### src/rtl/seq_detector_multi.sv
// seq_detector_multi: serial multi-pattern sequence detector.
//
// A single shared shift history is compared against NUM_PAT runtime-programmable
// patterns of up to MAX_LEN bits each. Every channel raises a registered
// one-cycle match pulse, and can run in overlapping or non-overlapping mode.
//
// Handshake: x_valid qualifies x on the rising edge of clk. There is no
// backpressure; every edge with x_valid high consumes exactly one bit, and
// edges with x_valid low leave all history and fill counts untouched.
//
// Optional build macro SEQ_DET_MATCH_CNT_EN adds per-channel saturating match
// counters on output match_cnt.
//
// Per-channel fill counts act as the channel state (FILL while below the
// effective length, ARMED once at or above it) and are exported flattened on
// dbg_fcnt, channel i at [i*LEN_W +: LEN_W].
module seq_detector_multi #(
  parameter int MAX_LEN = 8,
  parameter int NUM_PAT = 2,
  parameter int CNT_W   = 8,
  localparam int LEN_W  = $clog2(MAX_LEN + 1)
) (
  input  logic                       clk,
  input  logic                       rst,
  input  logic                       x,
  input  logic                       x_valid,
  input  logic                       clr,
  input  logic [NUM_PAT*MAX_LEN-1:0] pat,
  input  logic [NUM_PAT*LEN_W-1:0]   len,
  input  logic [NUM_PAT-1:0]         overlap,
  output logic [NUM_PAT-1:0]         y,
  output logic                       y_any,
  output logic [NUM_PAT*LEN_W-1:0]   dbg_fcnt
`ifdef SEQ_DET_MATCH_CNT_EN
  ,
  output logic [NUM_PAT*CNT_W-1:0]   match_cnt
`endif
);

  // Fill-count landmarks: empty after reset/clear/non-overlap match, full
  // once the whole history window holds valid bits.
  localparam logic [LEN_W-1:0] FCNT_EMPTY = '0;
  localparam logic [LEN_W-1:0] FCNT_FULL  = LEN_W'(MAX_LEN);

  logic [MAX_LEN-1:0] hist_q, hist_d, hist_next;
  logic [LEN_W-1:0]   fcnt_q [NUM_PAT];
  logic [LEN_W-1:0]   fcnt_d [NUM_PAT];
  logic [NUM_PAT-1:0] m;
  logic [NUM_PAT-1:0] y_d;
  logic               y_any_d;

  // History as it will look after shifting in the current bit.
  always_comb begin
    hist_next = {hist_q[MAX_LEN-2:0], x};
  end

  // Per-channel match: window of eff_len newest bits equals the pattern and
  // enough valid bits have been seen since the last reset/clear/consume.
  always_comb begin
    int                 el;
    logic [MAX_LEN-1:0] mask;
    m = '0;
    for (int i = 0; i < NUM_PAT; i++) begin
      el = int'(len[i*LEN_W +: LEN_W]);
      if (el > MAX_LEN) el = MAX_LEN;
      mask = '0;
      for (int b = 0; b < MAX_LEN; b++) begin
        mask[b] = (b < el);
      end
      m[i] = x_valid && (el != 0) &&
             ((int'(fcnt_q[i]) + 1) >= el) &&
             ((hist_next & mask) == (pat[i*MAX_LEN +: MAX_LEN] & mask));
    end
  end

  // Next-state for history, fill counts and match outputs; clr wins over x_valid.
  always_comb begin
    hist_d  = hist_q;
    y_d     = '0;
    y_any_d = 1'b0;
    for (int i = 0; i < NUM_PAT; i++) begin
      fcnt_d[i] = fcnt_q[i];
    end
    if (clr) begin
      hist_d = '0;
      for (int i = 0; i < NUM_PAT; i++) begin
        fcnt_d[i] = FCNT_EMPTY;
      end
    end else if (x_valid) begin
      hist_d  = hist_next;
      y_d     = m;
      y_any_d = |m;
      for (int i = 0; i < NUM_PAT; i++) begin
        if (m[i] && !overlap[i]) begin
          fcnt_d[i] = FCNT_EMPTY;
        end else if (fcnt_q[i] != FCNT_FULL) begin
          fcnt_d[i] = fcnt_q[i] + LEN_W'(1);
        end
      end
    end
  end

  // State registers with asynchronous active-low reset.
  always_ff @(posedge clk or negedge rst) begin
    if (!rst) begin
      hist_q <= '0;
      y      <= '0;
      y_any  <= 1'b0;
      for (int i = 0; i < NUM_PAT; i++) begin
        fcnt_q[i] <= FCNT_EMPTY;
      end
    end else begin
      hist_q <= hist_d;
      y      <= y_d;
      y_any  <= y_any_d;
      for (int i = 0; i < NUM_PAT; i++) begin
        fcnt_q[i] <= fcnt_d[i];
      end
    end
  end

  // Export fill counts for observation.
  always_comb begin
    dbg_fcnt = '0;
    for (int i = 0; i < NUM_PAT; i++) begin
      dbg_fcnt[i*LEN_W +: LEN_W] = fcnt_q[i];
    end
  end

`ifdef SEQ_DET_MATCH_CNT_EN
  logic [CNT_W-1:0] cnt_q [NUM_PAT];
  logic [CNT_W-1:0] cnt_d [NUM_PAT];

  // Saturating match counters, updated on the same edge as y.
  always_comb begin
    for (int i = 0; i < NUM_PAT; i++) begin
      cnt_d[i] = cnt_q[i];
      if (clr) begin
        cnt_d[i] = '0;
      end else if (m[i] && (~cnt_q[i] != '0)) begin
        cnt_d[i] = cnt_q[i] + CNT_W'(1);
      end
    end
  end

  // Counter registers.
  always_ff @(posedge clk or negedge rst) begin
    if (!rst) begin
      for (int i = 0; i < NUM_PAT; i++) begin
        cnt_q[i] <= '0;
      end
    end else begin
      for (int i = 0; i < NUM_PAT; i++) begin
        cnt_q[i] <= cnt_d[i];
      end
    end
  end

  // Flatten counters onto the output bus.
  always_comb begin
    match_cnt = '0;
    for (int i = 0; i < NUM_PAT; i++) begin
      match_cnt[i*CNT_W +: CNT_W] = cnt_q[i];
    end
  end
`else
  // Counter width is only meaningful when counters are built.
  logic [31:0] cnt_w_unused;
  assign cnt_w_unused = 32'(CNT_W);
`endif

endmodule

### config.mk
export PLATFORM = ihp-sg13g2
export DESIGN_NAME = seq_detector_multi
export DESIGN_NICKNAME = d
export VERILOG_FILES = /design/src/rtl/seq_detector_multi.sv
export SDC_FILE = /design/constraint.sdc
export NUM_CORES = 1
export LEC_CHECK = 0
export ABC_CLOCK_PERIOD_IN_PS = 2200
export BUFFER_PORTS_ARGS = -buffer_cell sg13g2_buf_4
export CAP_MARGIN = 5
export CORE_AREA = 24 24 96 99
export DETAILED_ROUTE_END_ITERATION = 10
export DIE_AREA = 0 0 120 123
export PLACE_DENSITY = 0.67
export SKIP_LAST_GASP = 1
export SYNTH_ARGS = -nofsm -noshare
export SYNTH_HDL_FRONTEND = slang
export SYNTH_SLANG_ARGS = --single-unit
### constraint.sdc
create_clock -name clk -period 2.2 [get_ports clk]
set_clock_uncertainty 0.05 [all_clocks]
set_input_delay 0.66 -clock clk [delete_from_list [all_inputs] [get_ports clk]]
set_output_delay 0.66 -clock clk [all_outputs]
set_load 0.02 [all_outputs]
* Yosys cells after proc, flatten, opt, wreduce, memory -nomap -nowiden *
Cells that the tools add are included.
W data, S select, Z words.

operators by class
  add/subtract/negate cells = 4
  reduce and logical (&&, ||, !) cells = 18
  multiplexer cells = 14
  order comparisons = 20
  shift-type cells = 0
  divide/modulo/power cells = 0
  bitwise gates (word level) = 4
  eq/ne operators = 4
  multiply operators = 0

operators with widths
  cell                   number
  $lt A4 B32 Y1 const A  8
  $lt A3 B32 Y1 const A  4
  $ge A6 B32 Y1          2
  $lt A1 B32 Y1 const A  2
  $lt A2 B32 Y1 const A  2
  $reduce_bool A32 Y1    2
  $and A8 B8 Y8          4
  $mux W4                6
  $eq A8 B8 Y1           2
  $mux W8                2
  $mux W7                2
  $add A4 B1 Y5 const B  2
  $add A4 B1 Y4 const B  2
  $gt A4 B4 Y1 const B   2
  $logic_and A1 B1 Y1    8
  $ne A4 B4 Y1 const B   2
  $reduce_bool A3 Y1     2
  $mux W2                2
  $reduce_and A2 Y1      2
  $logic_not A1 Y1       2
  $mux W1                2
  $reduce_bool A2 Y1     1
  $reduce_or A2 Y1       1

word-level totals
  bits in latches = 0
  RAM bits = 0
  bits in registers = 18
  word-level logic and storage cells = 69
  input bits = 31
  ROM bits = 0
  memories = 0
  output and inout port bits = 11

* Depth between registers and ports, before layout *
Gate-level depths: netlist of run 1.

  depth in word-level cells = 10
  mapped depth = 7

* Worst setup path before layout of run 1 *
No wires, ideal clock.

  kind = input port to flip-flop
  from = in pat[9]
  to = reg fcnt_q (netlist bit dbg_fcnt[6])
  slack = 589 ps
  arrival time = 1443 ps
  stages on the path = 7
  setup time = 118 ps
  path buffers = 0
  cell sequence = xor2_1 or3_1 nand2_1 nand4_1 nor4_2 or2_2 nor2_1

between the ends
  word-level cells in the longest chain between the ends = 7
  elaborated cells on any way between the ends = 9
  classes of those cells = eq/ne (1); mux (3); bitwise (1); reduce/logical (4)

RTL lines
  item                           line  source
  start, declared                28    input logic [NUM_PAT*MAX_LEN-1:0] pat,
  $and A8 B8 Y8 (*)              72    ((hist_next & mask) == (pat[i*MAX_LEN +: MAX_LEN] & mask));
  $eq A8 B8 Y1 (*)               72
  $logic_and A1 B1 Y1 (*)        71    ((int'(fcnt_q[i]) + 1) >= el) &&
  $logic_and A1 B1 Y1 (*)        94    if (m[i] && !overlap[i]) begin
  $mux W4                        94
  $mux W8                        89    end else if (x_valid) begin
  $mux W8                        84    if (clr) begin
  end signal, assigned by index  117   fcnt_q[i] <= fcnt_d[i];
  end, declared                  46    logic [LEN_W-1:0] fcnt_q [NUM_PAT];

Mark *: on every way between the ends. The rest lies on a longest branch, timed or not. The select of a mux whose other input is x is not followed.
A chain may end at the register's enable or synchronous reset.

* Worst setup path in the final report of run 1 *
  from = in len[2]
  to = reg fcnt_q (netlist bit dbg_fcnt[1])

between the ends
  word-level cells in the longest chain between the ends = 10
  elaborated cells on any way between the ends = 24
  classes of those cells = order compare (10); eq/ne (1); mux (4); bitwise (2); reduce/logical (7)

RTL lines
  item                                                         line    source
  start, declared                                              29      input logic [NUM_PAT*LEN_W-1:0] len,
  $gt A4 B4 Y1                                                 65      if (el > MAX_LEN) el = MAX_LEN;
  $mux W4 (*)                                                  65
  $lt A1 B32 Y1, or another cell as far along                  68      mask[b] = (b < el);
  $and A8 B8 Y8 / $logic_and A1 B1 Y1 (equally long branches)  72, 70
  $eq A8 B8 Y1 / $logic_and A1 B1 Y1 (equally long branches)   72, 70
  $logic_and A1 B1 Y1 (*)                                      71
  $logic_and A1 B1 Y1 (*)                                      94
  $mux W4                                                      94
  $mux W8                                                      89
  $mux W8                                                      84

Marked as above.

==> flow_summary.yaml, run 1 <==
worst_setup_path:
  reg2reg_to: "dbg_fcnt[1]"
  crit_fanout: 7
  startpoint: "len[2]"
  critical_path_arrival_ns: 1.60
  critPathLaunchType: "primary input"
  crit_family: "compound AO/OA/AOI/OAI gates"
  crit_chain: "buf_4 -> or2_1 -> o21ai_1 -> a221oi_1 -> nor4_2 -> a21oi_2 -> a21oi_1 -> o21ai_1"
  r2r_slack_ns: 0.87
  required_ns: 2.21
  rr_startpoint: "dbg_fcnt[0]"
  cp_num_cells: 8
  critical_path.endpoint: "dbg_fcnt[1]"
  worst_path_max_delay_cell: "nor4_2"
  cpPeakStageDelay_ns: 0.19
  cp-end-kind: "flop"
  timing_worst_setup_path_type: "primary input to flop"
  cp.buffers_inverters: 1
  cpMostUsedCell: "o21ai_1"
  rr_worst_depth: 7
routing:
  viasPerCell: 5.86
  wire_per_inst_um: 25.7
  ant_nets: 0
  totalWireLength_mm: 5.30
  drt_iter0_markers: 100
  drc: 0
  drt_first_pass_iters: 4
  via_count: 1208
die:
  fp.coreArea_um2: 5170
  die_w_um: 120
  die_h_um: 123
  tap_cells: 0
  fp.dieArea_um2: 14800
  row_count: 19
  start_util_pct: 42.7
  num_io_pins: 42
yosys:
  synth_seq_area_share_pct: 40.0
  synth-simple-area-share_pct: 26.6
  synthXorXnorAreaFrac_pct: 11.8
  yosysWarnings: 1
  synth_nets: 186
  synthMuxAreaShare_pct: 0
  avgSynthCellArea_um2: 14.2
  ys_types: 24
  synth_compound_area_share_pct: 18.0
  ys_seq_elements: 18
  synth_comb_area_leader: "simple AND/OR/NAND/NOR gates"
  syn_area_um2: 2210
  syn_inst: 155
power:
  p_per_area_nw_per_um2: 254
  power_w: 0.000739
  ir_worst_vdd_v: 0.00257
  leakagePower_nw: 153
timing:
  post-route-period-util_pct: 72.3
  finalSetupViolations: 0
  max_freq_mhz: 629
  rsz0062_at_grt: "false"
  slew_violations: 0
  tightest_slew_ns: 0.198
  period_needed_ns: 1.59
  hold_viol: 0
  max_slew_margin_pct: 92.1
  fanout_violations: 0
  setup_ws_ns: 0.609
  setup_tns_ns: 0
final_layout:
  fin_cells: 206
  diodes: 0
  fin_util_pct: 56.2
  drive_gt1_share_pct: 24.8
  area_growth_pct: 31.7
  fillCellCount: 316
  final_nets: 237
grt:
  first_global_vias: 1250
  gr-total-overflow: 0
  grt_use_total_pct: 5.11
  grt_first_pass_wirelength_mm: 8.27
  grt_max_degree: 9
  antenna_found_initial: 0
clock_tree:
  htree_levels: 2
  clkSinkCount: 18
  clockRootBuffer: "buf_4"
  ctsResizeCount: 0
  cts_hold_buf: 0
  clockBufferDepth: 2
  cts.clk_slew.worst_paths_ns: 0.04
  cts-buffers-inserted: 5
  clk_latency_ns: 0.19
  cts_setup_buffers: 0
  cts_tree: "done"
place:
  portBuffers: 41
  dp_worst_setup_slack_ns: 0.414
  finalWeightedCongestion: 0.522
  dp.cells: 199
  dp_hpwl_mm: 4.45
worst_hold_path:
  min_path_type: "flop to flop"
  worst_hold_startpoint: "hist_q[6]"
outcome:
  outcome: "finished clean"
job:
  cap_violations: 0
==> power breakdown <==
group | internal (W) | switching (W)
clock | 0.0000863 | 0.0000808
combinational | 0.0000569 | 0.0000547
sequential | 0.000452 | 0.00000871
==> cells in the mapped netlist <==
library cell  number  area share [%]
nor3_1             5             2.1
nand2_1           23             7.6
or2_1              3             1.2
xor2_1            14             9.2
nand3_1            3             1.2
a21oi_1           17             7.0
or3_1              1            0.58
xnor2_1            4             2.6
nor4_2             3             3.0
inv_1             10             2.5
o21ai_1           13             5.3
nor4_1             1            0.49
nand4_1            5             2.5
nor2_1            13             4.3
dfrbpq_1          18              40
a21o_1             3             1.7
or2_2              1            0.49
a21oi_2            1            0.66
a221oi_1           2             1.3
buf_1              2            0.66
nand2b_1           7             2.9
buf_2              1            0.41
and2_1             1            0.41
a22oi_1            4             2.0
==> worst min path at each step <==
stage,end,cells past startpoint
2_1_floorplan,hist_q[6],2
3_3_place_gp,hist_q[6],2
3_5_place_dp,hist_q[3],2
4_1_cts,hist_q[3],2
5_1_grt,hist_q[6],2
6_report,hist_q[6],2
==> through the flow <==
stage	instance area [um2]	hold slack (ns)
finish	2900	0.294
global route	2900	0.315
CTS	2900	0.296
detailed placement	2820	0.283
global placement	2820	0.283
floorplan	2210	0.255
==> registers in the layout, summed over array words and instances (netlist names) <==
| register | cells |
|---|---|
| y_any | 1 |
| dbg_fcnt | 8 |
| hist_q | 7 |
| y | 2 |
==> worst reg2reg max path: stages (launching register included) <==
cell	delay, ns
dfrbpq_1	0.27
and2_1	0.16
a21oi_1	0.08
a221oi_1	0.18
nor4_2	0.09
a21oi_2	0.15
nand4_1	0.15
o21ai_1	0.07
==> routing by layer <==
metal	GRT usage, %	wire length [um]
Metal5	0	0
Metal4	0.248	137
Metal3	7.72	2300
Metal2	13.0	2870
==> cell type report <==
type / count / area (um2) / area share [%]
flip-flops and latches: 18 / 882 / 30.4
repair buffers: 47 / 639 / 22.0
clock buffers: 5 / 72.6 / 2.50
inverters: 10 / 54.4 / 1.87
clock inverters: 2 / 10.9 / 0.375
multi-input cells: 124 / 1250 / 42.9
==> logic make-up (layout without fill, tap and decap cells) <==
family | count (synthesis) | after routing
xor gates and xnor gates | 18 | 18
buffers and inverters | 13 | 64
AOI/OAI and AO/OA | 40 | 40
DFF | 18 | 18
and+or+nand+nor | 66 | 66
==> cells in the final DEF (no fill, tap or decap), types with 2 or more instances in the layout <==
master / count
nand2_1: 23
dfrbpq_1: 18
xor2_1: 14
inv_1: 12
buf_4: 46
buf_1: 6
o21ai_1: 13
nand2b_1: 7
nor4_2: 3
a21oi_1: 17
nor2_1: 13
a22oi_1: 4
xnor2_1: 4
or2_1: 3
nand3_1: 3
nand4_1: 5
nor3_1: 5
a221oi_1: 2
a21o_1: 3
No activity file was read; power rests on OpenSTA's default activity.
==> run 2: changes to the inputs <==
ABC_AREA = 1   (was unset)
ABC_CLOCK_PERIOD_IN_PS = 1600   (was 2200)
CORE_AREA = 24 24 101 104   (was 24 24 96 99)
DIE_AREA = 0 0 125 128   (was 0 0 120 123)
PLACE_DENSITY = 0.66   (was 0.67)
clock period = 1.6 ns   (was 2.2 ns; I/O delays follow)
==> flow_summary.yaml, run 2 <==
timing:
  rsz0062_at_grt: "false"
  timing.hold.ws_ns: 0.261
  tightest_slew_ns: 0.242
  post-route-period-util_pct: 90.7
  period_needed_ns: 1.45
  slew_violations: 0
  fanout_violations: 0
  finalSetupViolations: 0
  max_freq_mhz: 689
  hold_viol: 0
  max_slew_margin_pct: 90.4
die:
  fp.coreArea_um2: 5810
  tap_cells: 0
  start_util_pct: 44.6
  die_w_um: 125
  fp.dieArea_um2: 16000
  num_io_pins: 42
  die_h_um: 128
  row_count: 20
place:
  post_dp_cell_area_um2: 3170
  dp_hpwl_mm: 4.57
  finalWeightedCongestion: 0.508
  portBuffers: 41
power:
  ir_worst_vdd_v: 0.00387
  netSwitchingFraction_pct: 20.9
  p_per_area_nw_per_um2: 332
  p_seq_share_pct: 60.8
  power.switching_w: 0.000226
  power.internal_w: 0.000856
  clkPwrFrac_pct: 20.2
  leakagePower_nw: 175
  comb_power_share_pct: 19.0
grt:
  gr-total-overflow: 0
  grt_max_degree: 9
  grt_first_pass_wirelength_mm: 8.69
  antenna_found_initial: 0
  grt_use_total_pct: 4.82
  first_global_vias: 1458
yosys:
  synthFlopType: "dfrbpq_1"
  synthTopCellsByCount: "nand2_1 (57), nand3_1 (28), inv_1 (25)"
  synth_nets: 246
  synth.area.top_cells: "dfrbpq_1 (34%), nand2_1 (16%), nand3_1 (9.8%)"
  avgSynthCellArea_um2: 12.0
  yosysMostFrequentCell: "nand2_1"
  synth_top_area_share_pct: 34.1
  synth_seq_area_share_pct: 34.1
  ys_types: 23
  syn_area_um2: 2590
  ys_seq_elements: 18
  yosys.area.top_type: "dfrbpq_1"
  yosysWarnings: 1
  syn_inst: 215
routing:
  wl_metal3_mm: 2.56
  viasPerCell: 5.24
  wl_metal2_mm: 2.71
  top_layer: "Metal5"
  drt_iter0_markers: 57
  drc: 0
  via_count: 1398
  wire_per_inst_um: 19.9
  totalWireLength_mm: 5.31
  wl_metal4_um: 28
  ant_nets: 0
  drt_first_pass_iters: 4
final_layout:
  largest_register_ffs: 8
  multiInputGateArea_um2: 1470
  drive_gt1_share_pct: 21.7
  final_common_cell: "nand2_1"
  area_growth_pct: 25.9
  fillCellCount: 354
  layout_common_cells: "nand2_1 (57), buf_4 (46), nand3_1 (28)"
  final_nets: 298
  diodes: 0
  seq_area_um2: 882
  final_cell_area_um2: 3260
worst_hold_path:
  min_path_type: "flop to flop"
clock_tree:
  cts-buffers-inserted: 5
  clockRootBuffer: "buf_4"
  htree_levels: 2
  cts_setup_buffers: 0
  clockBufferDepth: 2
  clk_latency_ns: 0.18
  cts_tree: "done"
  cts.clk_slew.worst_paths_ns: 0.04
  clkSinkCount: 18
  ctsResizeCount: 0
  cts_hold_buf: 0
worst_setup_path:
  cp-end-kind: "flop"
  crit_fanout: 4
  critical_path_arrival_ns: 1.47
  required_ns: 1.62
  critPathLaunchType: "primary input"
  timing_worst_setup_path_type: "primary input to flop"
job:
  cap_violations: 0
outcome:
  outcome: "finished clean"
run 2: changes by cell type after synthesis, moves of 9 or more:
cell     before  now
a21oi_1      17    6
inv_1        10   25
nand2_1      23   57
nand3_1       3   28
nor2_1       13   22
xor2_1       14    4
run 2: cells by family (layout without fill, tap and decap cells):
group           count (synthesis)  in the layout  synth area share, %
simple gates                  130            130                 41.0
flops                          18             18                 34.1
buf+inv                        32             84                 9.26
compound gates                 20             20                 7.22
xor+xnor                       15             15                 8.42
run 2: worst paths after layout:
path / to / start / slack [ns] / cells after the start
setup / recovery: dbg_fcnt[4] / x / 0.15 / 14
hold / removal: dbg_fcnt[3] / dbg_fcnt[3] / 0.26 / 2
setup reg to reg: dbg_fcnt[4] / dbg_fcnt[4] / 0.28 / 11
hold reg to reg: dbg_fcnt[3] / dbg_fcnt[3] / 0.26 / 2
max in group asynchronous: hist_q[2] / rst / 0.74 / 2
min in group asynchronous: y_any / rst / 0.46 / 1
run 2: per-layer routing:
metal / global-route usage (%) / vias up
Metal1: - / 800
Metal2: 11.2 / 586
Metal3: 8.38 / 10
Metal4: 0 / 2
Metal5: 0 / -
run 2: power by group through the flow:
stage	registers (W)	logic, W	clock network (W)
floorplan	0.000670	0.000105	0
global placement	0.000666	0.000207	0
detailed placement	0.000666	0.000207	0
CTS	0.000659	0.000208	0.000226
global route	0.000662	0.000229	0.000248
finish	0.000658	0.000205	0.000219
run 2: worst max-delay path: stages:
cell     delay, ns
buf_4         0.07
inv_1         0.06
nand2_1       0.06
nand2_1       0.05
nor2b_1       0.06
nand3_1       0.07
nor2b_1       0.08
nand2_1       0.06
nor2_1        0.10
nand3_1       0.09
nand3_1       0.05
nand2_1       0.12
nand2_1       0.06
nand2_1       0.05
run 2: final cells by class:
type | instances | area share (%)
timing repair buffer | 48 | 19.8
clock buffer | 5 | 2.23
multi-input combinational | 165 | 45.0
sequential | 18 | 27.1
inverter | 29 | 5.52
clock inverter | 2 | 0.334
run 2: metrics by stage:
| stage | util [%] | power, W | instances | setup WS, ns | TNS (ns) |
|---|---|---|---|---|---|
| after floorplan | - | 0.000775 | 215 | 0.212 | 0 |
| after global placement | 54.7 | 0.000872 | 260 | -0.0274 | -0.0999 |
| after detailed placement | 54.7 | 0.000873 | 260 | -0.0434 | -0.167 |
| after CTS | 56.1 | 0.00109 | 267 | 0.142 | 0 |
| after global routing | 56.1 | 0.00114 | 267 | 0.00470 | 0 |
| final | 56.1 | 0.00108 | 267 | 0.149 | 0 |
